--- config.mk ---
export PLATFORM = ihp-sg13g2
export DESIGN_NAME = ctrl_fsm_param
export DESIGN_NICKNAME = d
export VERILOG_FILES = /design/src/rtl/ctrl_fsm_param.sv
export SDC_FILE = /design/constraint.sdc
export NUM_CORES = 1
export LEC_CHECK = 0
export ABC_AREA = 1
export BUFFER_PORTS_ARGS = -buffer_cell sg13g2_buf_4
export CAP_MARGIN = 40
export CORE_ASPECT_RATIO = 0.8
export CORE_MARGIN = 25
export CORE_UTILIZATION = 35
export CTS_CLUSTER_DIAMETER = 100
export CTS_CLUSTER_SIZE = 7
export DETAILED_ROUTE_END_ITERATION = 10
export SLEW_MARGIN = 20
export SYNTH_ARGS = -nofsm -noshare
export SYNTH_HDL_FRONTEND = slang
export SYNTH_SLANG_ARGS = --single-unit
--- constraint.sdc ---
create_clock -name clk -period 2.05 [get_ports clk]
set_clock_uncertainty 0.2 [all_clocks]
set_input_delay 0.1025 -clock clk [delete_from_list [all_inputs] [get_ports clk]]
set_output_delay 0.1025 -clock clk [all_outputs]
set_load 0.02 [all_outputs]
--- src/rtl/ctrl_fsm_param.sv ---
// ctrl_fsm_param
// Multicycle control unit for the 16-bit datapath. Sequences fetch, decode,
// execute, memory and writeback and drives every datapath enable and select.
// Fetch and data-memory latencies are parameters. Illegal opcodes are trapped,
// and completed instructions are counted.
//
// Handshake: mem_ready is sampled on the rising clock edge while in LBRD or
// SBWR only. A memory state is left on the first edge where the state has
// been occupied for at least MEM_LAT cycles AND mem_ready is high. Earlier
// ready pulses are ignored. A low mem_ready stalls the state indefinitely, and
// the state's outputs stay asserted for the whole wait.
//
// Ports:
//   clk, reset        clock, asynchronous active-high reset
//   opCode1, opCode2, conditionCode   instruction fields
//   PSR               processor status, flags F[4:0] = PSR[4:0]
//   mem_ready         data memory ready
//   PCEN .. JALEN     datapath enables (default 0)
//   zeroExtend, SrcB, updateAddress, writeData   selects (default 1)
//   ALUcontrol, shifterControl, result           mux/control fields
//   illegal           one-cycle pulse when an illegal opcode is trapped
//   retired           count of completed instructions (wraps)
//   state             current state encoding, for debug
module ctrl_fsm_param #(
  parameter int FETCH_LAT = 2,
  parameter int MEM_LAT   = 1,
  parameter int PSR_W     = 8,
  parameter int RETIRE_W  = 16
) (
  input  logic                clk,
  input  logic                reset,
  input  logic [3:0]          opCode1,
  input  logic [3:0]          opCode2,
  input  logic [3:0]          conditionCode,
  input  logic [PSR_W-1:0]    PSR,
  input  logic                mem_ready,
  output logic                PCEN,
  output logic                PCinstruction,
  output logic                nextInstruction,
  output logic                immediateRegEN,
  output logic                resultEN,
  output logic                PSREN,
  output logic                regWriteEN,
  output logic                wren_a,
  output logic                storeReg,
  output logic                BranchEN,
  output logic                JmpEN,
  output logic                JALEN,
  output logic                zeroExtend,
  output logic                SrcB,
  output logic                updateAddress,
  output logic                writeData,
  output logic [3:0]          ALUcontrol,
  output logic [3:0]          shifterControl,
  output logic [1:0]          result,
  output logic                illegal,
  output logic [RETIRE_W-1:0] retired,
  output logic [4:0]          state
);

  typedef enum logic [4:0] {
    S_FETCH   = 5'h00, S_DECODE  = 5'h01, S_ITYPEEX = 5'h03, S_ITYPEWR = 5'h04,
    S_SHIFTEX = 5'h05, S_SHIFTWR = 5'h06, S_LBRD    = 5'h07, S_LBWR    = 5'h08,
    S_SBWR    = 5'h09, S_RTYPEEX = 5'h0A, S_RTYPEWR = 5'h0B, S_BCONDEX = 5'h0C,
    S_MEMADR  = 5'h0D, S_JALEX   = 5'h0E, S_JALWR   = 5'h0F, S_JCONDEX = 5'h10,
    S_FETCHW  = 5'h11, S_ILLEGAL = 5'h12
  } state_t;

  // The wait counter only ever needs to reach the larger of the two
  // latencies, so it saturates there instead of wrapping during long stalls.
  localparam int CNT_MAX = (FETCH_LAT > MEM_LAT) ? FETCH_LAT : MEM_LAT;
  localparam int CNT_W   = $clog2(CNT_MAX + 1);
  localparam logic [CNT_W-1:0] CNT_SAT = CNT_W'(CNT_MAX);

  state_t              state_q, state_d;
  logic [CNT_W-1:0]    cnt_q, cnt_d;
  logic [RETIRE_W-1:0] retired_q, retired_d;
  logic                retire_inc;
  logic [4:0]          f;
  logic                pass;
  logic                mem_done;

  assign f = PSR[4:0];

  if (PSR_W > 5) begin : g_psr_hi
    logic unused_psr_hi;
    assign unused_psr_hi = ^PSR[PSR_W-1:5];
  end

  always_comb begin
    pass = 1'b0;
    case (conditionCode)
      4'h0: pass = f[4];
      4'h1: pass = !f[4];
      4'h2: pass = f[3];
      4'h3: pass = !f[3];
      4'h4: pass = f[0];
      4'h5: pass = !f[0];
      4'h6: pass = f[1];
      4'h7: pass = !f[1];
      4'h8: pass = f[2];
      4'h9: pass = !f[2];
      4'hA: pass = !f[4] && !f[0];
      4'hB: pass = f[4] || f[0];
      4'hC: pass = !f[1] && !f[4];
      4'hD: pass = f[4] || f[1];
      4'hE: pass = 1'b1;
      default: pass = 1'b0;
    endcase
  end

  // cnt_q counts completed cycles in the current state, so the current cycle
  // is number cnt_q+1 (signed arithmetic keeps MEM_LAT=1 well-formed).
  assign mem_done = ((int'(cnt_q) + 1) >= MEM_LAT) && mem_ready;

  always_comb begin
    state_d         = state_q;
    retire_inc      = 1'b0;
    PCEN            = 1'b0;
    PCinstruction   = 1'b0;
    nextInstruction = 1'b0;
    immediateRegEN  = 1'b0;
    resultEN        = 1'b0;
    PSREN           = 1'b0;
    regWriteEN      = 1'b0;
    wren_a          = 1'b0;
    storeReg        = 1'b0;
    BranchEN        = 1'b0;
    JmpEN           = 1'b0;
    JALEN           = 1'b0;
    zeroExtend      = 1'b1;
    SrcB            = 1'b1;
    updateAddress   = 1'b1;
    writeData       = 1'b1;
    ALUcontrol      = 4'h5;
    shifterControl  = 4'h0;
    result          = 2'h1;
    illegal         = 1'b0;
    case (state_q)
      S_FETCH: begin
        nextInstruction = 1'b1;
        PCinstruction   = 1'b1;
        PCEN            = 1'b1;
        state_d         = (FETCH_LAT == 1) ? S_DECODE : S_FETCHW;
      end
      S_FETCHW: begin
        // FETCH plus FETCH_LAT-1 cycles here give FETCH_LAT fetch cycles.
        nextInstruction = 1'b1;
        if ((int'(cnt_q) + 2) >= FETCH_LAT) state_d = S_DECODE;
      end
      S_DECODE: begin
        immediateRegEN = 1'b1;
        SrcB           = 1'b0;
        zeroExtend     = (opCode1 == 4'h1) || (opCode1 == 4'h2) ||
                         (opCode1 == 4'h3) || (opCode1 == 4'hD);
        case (opCode1)
          4'h0:                                    state_d = S_RTYPEEX;
          4'h4:                                    state_d = S_MEMADR;
          4'h8, 4'hF:                              state_d = S_SHIFTEX;
          4'h1, 4'h2, 4'h3, 4'h5, 4'h9, 4'hB, 4'hD: state_d = S_ITYPEEX;
          4'hC:                                    state_d = S_BCONDEX;
          default:                                 state_d = S_ILLEGAL;
        endcase
      end
      S_MEMADR: begin
        case (opCode2)
          4'h0:    state_d = S_LBRD;
          4'h4:    state_d = S_SBWR;
          4'h8:    state_d = S_JALEX;
          4'hA:    state_d = S_JCONDEX;
          default: state_d = S_ILLEGAL;
        endcase
      end
      S_LBRD: begin
        updateAddress = 1'b0;
        if (mem_done) state_d = S_LBWR;
      end
      S_SBWR: begin
        updateAddress = 1'b0;
        storeReg      = 1'b1;
        wren_a        = 1'b1;
        if (mem_done) begin
          state_d    = S_FETCH;
          retire_inc = 1'b1;
        end
      end
      S_LBWR: begin
        writeData  = 1'b0;
        regWriteEN = 1'b1;
        state_d    = S_FETCH;
        retire_inc = 1'b1;
      end
      S_RTYPEEX: begin
        ALUcontrol = opCode2;
        PSREN      = 1'b1;
        resultEN   = 1'b1;
        state_d    = S_RTYPEWR;
      end
      S_RTYPEWR: begin
        regWriteEN = (opCode2 != 4'hB);  // CMP only updates flags
        state_d    = S_FETCH;
        retire_inc = 1'b1;
      end
      S_ITYPEEX: begin
        ALUcontrol = opCode1;
        SrcB       = 1'b0;
        PSREN      = 1'b1;
        resultEN   = 1'b1;
        state_d    = S_ITYPEWR;
      end
      S_ITYPEWR: begin
        regWriteEN = (opCode1 != 4'hB);  // CMPI only updates flags
        state_d    = S_FETCH;
        retire_inc = 1'b1;
      end
      S_SHIFTEX: begin
        result   = 2'h0;
        resultEN = 1'b1;
        if (opCode1 == 4'hF) begin
          // LUI: shift the immediate, selected by the primary opcode
          shifterControl = opCode1;
          SrcB           = 1'b0;
        end else begin
          shifterControl = opCode2;
          SrcB           = (opCode2 == 4'h4);
        end
        state_d = S_SHIFTWR;
      end
      S_SHIFTWR: begin
        regWriteEN = 1'b1;
        state_d    = S_FETCH;
        retire_inc = 1'b1;
      end
      S_BCONDEX: begin
        BranchEN      = pass;
        PCinstruction = 1'b1;
        PCEN          = 1'b1;
        SrcB          = 1'b0;
        state_d       = S_FETCH;
        retire_inc    = 1'b1;
      end
      S_JALEX: begin
        JALEN         = 1'b1;
        PCinstruction = 1'b1;
        PCEN          = 1'b1;
        result        = 2'h3;
        resultEN      = 1'b1;
        state_d       = S_JALWR;
      end
      S_JALWR: begin
        regWriteEN = 1'b1;
        state_d    = S_FETCH;
        retire_inc = 1'b1;
      end
      S_JCONDEX: begin
        JmpEN         = pass;
        PCinstruction = 1'b1;
        PCEN          = 1'b1;
        state_d       = S_FETCH;
        retire_inc    = 1'b1;
      end
      S_ILLEGAL: begin
        illegal = 1'b1;
        state_d = S_FETCH;
      end
      default: state_d = S_FETCH;  // unused encodings recover to fetch
    endcase
  end

  always_comb begin
    if (state_d != state_q)   cnt_d = '0;
    else if (cnt_q == CNT_SAT) cnt_d = cnt_q;
    else                       cnt_d = cnt_q + 1'b1;
    retired_d = retired_q + {{(RETIRE_W-1){1'b0}}, retire_inc};
  end

  always_ff @(posedge clk or posedge reset) begin
    if (reset) begin
      state_q   <= S_FETCH;
      cnt_q     <= '0;
      retired_q <= '0;
    end else begin
      state_q   <= state_d;
      cnt_q     <= cnt_d;
      retired_q <= retired_d;
    end
  end

  assign retired = retired_q;
  assign state   = state_q;

endmodule

==> impl_metrics.tcl, run 1 <==
set metrics [dict create \
    run_status "complete, no violations" \
    cts_root_buffer "buf_4" \
    vias 1594 \
    rsz0062_at_grt "true" \
    grt_pass1_wl_mm 10.9 \
    synthCells 219 \
    rrSetupSlack_ns 0.11 \
    max-slew-margin-rel_pct 87.4 \
    start_kind "register" \
    final_hold_viol_count 0 \
    nWellTaps 0 \
    slowest_delay_ns 0.23 \
    postRouteAntennaNets 0 \
    busiest_layer "Metal2" \
    drt_iter0_markers 58 \
    r2r_cells 15 \
    drv_fanout 0 \
    cts_tree "built" \
    cp_top_family "simple AND/OR/NAND/NOR gates" \
    hold_class "primary input to register" \
    worst-setup-path-type "register to register" \
    grtUsagemetal2_pct 13.0 \
    detail_route.wl_per_cell_um 22.9 \
    dpl_worst_slack_ns 0.0187 \
    gp_congestion 0.500 \
    clk_latency_ns 0.18 \
    design_area_um2 3940 \
    place_area_um2 3760 \
    rr_startpoint "state[3]$_DFF_PP0_" \
    synth_area_um2 2750 \
    p_leak_uw 0.241 \
    die_w_um 149 \
    area_delta_synth_final_pct 43.3 \
    grt_usage_pct 5.03 \
    crit_path_top_delay_cell "dfrbpq_2" \
    core_um2 7440 \
    drcViolationCount 0 \
    fillers 455 \
    rows 20 \
    use_metal4_pct 0 \
    worst_r2r_endpoint "retired[15]$_DFF_PP0_" \
    ys_seq_area_share_pct 37.4 \
    cts_buffer_depth 2 \
    min_from "opCode2[3]" \
    power_density_nw_per_um2 457 \
    maxCapViolations 0 \
    initial_core_util_pct 37.0 \
    fin_ws_ns 0.107 \
    io_pins 71 \
    cp.arrival_ns 1.82 \
    crit_path_max_fanout 5 \
    worstMarginPinSlew_ns 0.315 \
    cts_max_level 2 \
    layout_commonest_cell "buf_4" \
    ys_types 26 \
    hold_path_end "state[1]$_DFF_PP0_" \
    end_kind "register" \
    yosysWarnings 1 \
    syn-num-nets 242 \
    drt-total-wl_mm 7.04 \
    layout_common_cells "72 x buf_4, 35 x inv_1, 31 x nor2_1, 25 x nand2_1, 22 x nand3_1" \
    slew_violations 0 \
    crit_buf_inv 1 \
    grt_max_degree 9 \
    via_per_inst 5.18 \
    path_cells "inv_4 -> nor3_2 -> nand3_1 -> nand2_1 -> nor2_2 -> nand2_2 -> nand4_1 -> nor3_2 -> nand4_1 -> nor3_2 -> nand3_1 -> nor2_1 -> nand3_1 -> nand2_1 -> nand2_1" \
    io_buffers 67 \
    fin_crit_sh_pct 94.8 \
    grt_use_metal3_pct 7.81 \
    worstPathRequired_ns 1.92 \
    holdPathStages 4 \
    overflow 0 \
    die-area_um2 19300 \
    syn_area_per_cell_um2 12.6 \
    synth-seq-cells 21 \
    dp_hpwl_mm 6.11 \
    fin_nets 330 \
    antenna_found_initial 0 \
    cts.clk_slew.worst_paths_ns 0.04 \
    grt_pass1_vias 1745 \
    die_h_um 129 \
    cts_buffers 5 \
    multiInputGateArea_um2 1500 \
    setup_viol 0 \
    drive_gt1_share_pct 30.5 \
    antennaDiodeCount 0 \
    ir_drop_mv 3.68 \
    timing.final.crit_period_ns 1.94 \
    drt_pass1_iterations 4 \
    clock_sinks 21 \
    fmax_ghz 0.515 \
    regArea_um2 1040 \
]
[cell type report]
type                    count  area share [%]
inverters                  35            5.15
clock inverters             3           0.414
multi-input cells         160            38.1
flip-flops and latches     21            26.3
clock buffers               5            1.84
repair buffers             84            28.2
[cells in the mapped netlist]
library cell   n  share of area, %
nand4_1        4               1.6
dfrbpq_1      21                37
and2_1         2              0.66
nand2b_2       1              0.53
inv_1         32               6.3
inv_4          2              0.79
nor3_1         2              0.66
nand3b_1       1              0.46
nand3_1       22               7.3
a21o_1         2              0.92
a22oi_1        3               1.2
nor2b_1        9               3.0
nor3_2         4               2.4
nor2_1        32               8.4
xnor2_1        6               3.2
inv_2          1              0.26
nand2_2        6               2.4
nand2b_1       1              0.33
a21oi_1       11               3.6
or2_1          1              0.33
buf_1          3              0.79
o21ai_1       17               5.6
xor2_1         7               3.7
nand2_1       25               6.6
a221oi_1       1              0.53
nor2_2         3               1.2
[worst max-delay path by stage]
stage          slack [ns]  cells after the start                     to          startpoint
5_1_grt             -0.12                     15  retired[15]$_DFF_PP0_  state[3]$_DFF_PP0_
3_5_place_dp         0.02                     14  retired[15]$_DFF_PP0_  state[3]$_DFF_PP0_
3_3_place_gp         0.05                     14  retired[15]$_DFF_PP0_  state[3]$_DFF_PP0_
4_1_cts             0.003                     14  retired[15]$_DFF_PP0_  state[3]$_DFF_PP0_
6_report             0.11                     15  retired[15]$_DFF_PP0_  state[3]$_DFF_PP0_
2_1_floorplan       -0.12                     13  retired[15]$_DFF_PP0_  state[3]$_DFF_PP0_
[where the power goes]
| part | switching, uW | internal, uW | total, uW |
|---|---|---|---|
| sequential | 76.0 | 699 | 775 |
| clock | 89.3 | 94.1 | 184 |
| combinational | 461 | 383 | 844 |
[state kept, by name, summed over array words and instances, names as in the netlist]
register / flops
retired: 16
state: 5
[stage by stage]
step                      cells  hold slack, ns  power, uW  utilization, %  setup TNS [ns]
after floorplan             219          0.0235       1210               -          -0.297
after global placement      290          0.0846       1600            50.5               0
after detailed placement    290          0.0933       1610            50.5               0
after CTS                   300         0.00424       1800            52.1               0
after global routing        308         0.00462       1920            53.0          -0.308
final                       308          0.0134       1800            53.0               0
[repair_timing]
item                                    CTS  global route
hold endpoints to repair                  2             0
hold buffers                              2             0
resized for setup                         0             3
setup buffers                             0             9
endpoints found under the setup margin    0             5
[worst register-to-register path, delay by kind of cell, from the launching register on]
| kind | cells | stage delay, ns |
|---|---|---|
| buffers and inverters | 1 | 0.04 |
| DFF | 1 | 0.23 |
| and+or+nand+nor | 14 | 1.35 |
[metal layers]
layer	routed length (um)	up-vias
Metal5	0	-
Metal4	33	0
Metal3	2870	10
Metal2	4140	683
Metal1	-	901
[logic make-up (layout without fill, tap and decap cells)]
logic type             count (synthesis)  count (layout)  synth area share [%]
AND/OR/NAND/NOR                      113             113                  35.7
buffers and inverters                 38             127                  8.17
AO/OA/AOI/OAI                         34              34                  11.9
flip-flops                            21              21                  37.4
XOR/XNOR                              13              13                  6.86
No activity file was read; power rests on OpenSTA's default activity.
==> run 2, diff against run 1 <==
- MAX_ROUTING_LAYER: default -> Metal4
==> impl_metrics.tcl, run 2 (synthesized netlist as in run 1, its figures left out) <==
set metrics [dict create \
    run_status "complete, no violations" \
    p_leak_uw 0.241 \
    max-slew-margin-rel_pct 87.3 \
    final_hold_viol_count 0 \
    end_kind "register" \
    drv_fanout 0 \
    use_metal4_pct 0 \
    fillers 455 \
    grt_usage_pct 7.03 \
    worstPathRequired_ns 1.92 \
    drt-total-wl_mm 7.04 \
    drive_gt1_share_pct 30.5 \
    via_per_inst 5.19 \
    grtUsagemetal2_pct 13.0 \
    nWellTaps 0 \
    cts_tree "built" \
    cts_root_buffer "buf_4" \
    slew_violations 0 \
    cts.clk_slew.worst_paths_ns 0.04 \
    dp_hpwl_mm 6.11 \
    worst-setup-path-type "register to register" \
    grt_pass1_wl_mm 10.9 \
    initial_core_util_pct 37.0 \
    finalSetupTns_ns 0 \
    clk_latency_ns 0.18 \
    antenna_found_initial 0 \
    core_um2 7440 \
    overflow 0 \
    cp.arrival_ns 1.82 \
    die_h_um 129 \
    rows 20 \
    detail_route.wl_per_cell_um 22.9 \
    gp_congestion 0.617 \
    drt_iter0_markers 69 \
    postRouteAntennaNets 0 \
    cts_max_level 2 \
    layout_commonest_cell "buf_4" \
    cts_buffers 5 \
    min_from "opCode2[3]" \
    worstMarginPinSlew_ns 0.319 \
    rsz0062_at_grt "true" \
    maxCapViolations 0 \
    cp-startpoint "state[3]$_DFF_PP0_" \
    cts_buffer_depth 2 \
    grt_max_degree 9 \
    area_delta_synth_final_pct 43.3 \
    hold_class "primary input to register" \
    die_w_um 149 \
    io_buffers 67 \
    setup_viol 0 \
    start_kind "register" \
    ir_drop_mv 3.69 \
    io_pins 71 \
    layout_common_cells "72 x buf_4, 35 x inv_1, 31 x nor2_1, 25 x nand2_1, 22 x nand3_1" \
    grt_pass1_vias 1751 \
    fin_nets 330 \
    fin_crit_sh_pct 95.0 \
    busiest_layer "Metal2" \
    design_area_um2 3940 \
    drt_pass1_iterations 4 \
    vias 1599 \
    clock_sinks 21 \
    rr_startpoint "state[3]$_DFF_PP0_" \
    antennaDiodeCount 0 \
    grt_use_metal3_pct 7.85 \
    timing.final.crit_period_ns 1.95 \
    die-area_um2 19300 \
    crit_path_max_fanout 5 \
    holdWs_ns 0.0146 \
    largest_reg_flops 16 \
    power_density_nw_per_um2 457 \
    fmax_ghz 0.513 \
    place_area_um2 3760 \
    drcViolationCount 0 \
]
run 2: stage by stage:
stage	std cells	power, uW	setup slack, ns	utilization (%)
after global placement	290	1600	0.0454	50.5
after floorplan	219	1210	-0.124	-
final	308	1800	0.102	53.0
after detailed placement	290	1610	0.0187	50.5
after CTS	300	1800	0.00339	52.1
after global routing	308	1920	-0.121	53.0
run 2: path summary, 6_finish.rpt:
check | to | slack, ns | cells after the start
worst max register to register | retired[15]$_DFF_PP0_ | 0.10 | 15
min in group asynchronous | retired[11]$_DFF_PP0_ | 0.08 | 2
worst min register to register | retired[11]$_DFF_PP0_ | 0.10 | 2
max in group asynchronous | state[4]$_DFF_PP0_ | 1.30 | 3
worst min-delay path | state[1]$_DFF_PP0_ | 0.01 | 4
worst max-delay path | retired[15]$_DFF_PP0_ | 0.10 | 15
run 2: area by class of cell:
type / count / area [um2] / share of cell area (%)
Multi-Input combinational cell: 160 / 1500 / 38.1
Inverter: 35 / 203 / 5.15
Timing Repair Buffer: 84 / 1110 / 28.2
Clock buffer: 5 / 72.6 / 1.84
Clock inverter: 3 / 16.3 / 0.414
Sequential cell: 21 / 1040 / 26.3
run 2: critical path, cell delays in order (launching register included):
cell,delay (ns)
dfrbpq_2,0.23
inv_4,0.04
nor3_2,0.14
nand3_1,0.11
nand2_1,0.06
nor2_2,0.04
nand2_2,0.04
nand4_1,0.14
nor3_2,0.11
nand4_1,0.17
nor3_2,0.11
nand3_1,0.15
nor2_1,0.11
nand3_1,0.09
nand2_1,0.05
nand2_1,0.04
run 2: repair_timing:
item                       4_1_cts  5_1_grt
hold buffers                     2        0
resized for setup                0        3
setup endpoints to repair        0        5
setup buffers                    0        9
hold endpoints to repair         2        0
run 2: metal layers:
metal | vias to the layer above | wire length [um]
Metal4 | 0 | 24
Metal3 | 10 | 2870
Metal1 | 900 | -
Metal5 | - | 0
Metal2 | 689 | 4150
run 2: power by group:
part,total [uW],switching [uW],internal [uW]
logic,845,461,383
registers,775,76.1,699
clock network,183,89.0,94.1
total,1800,626,1180
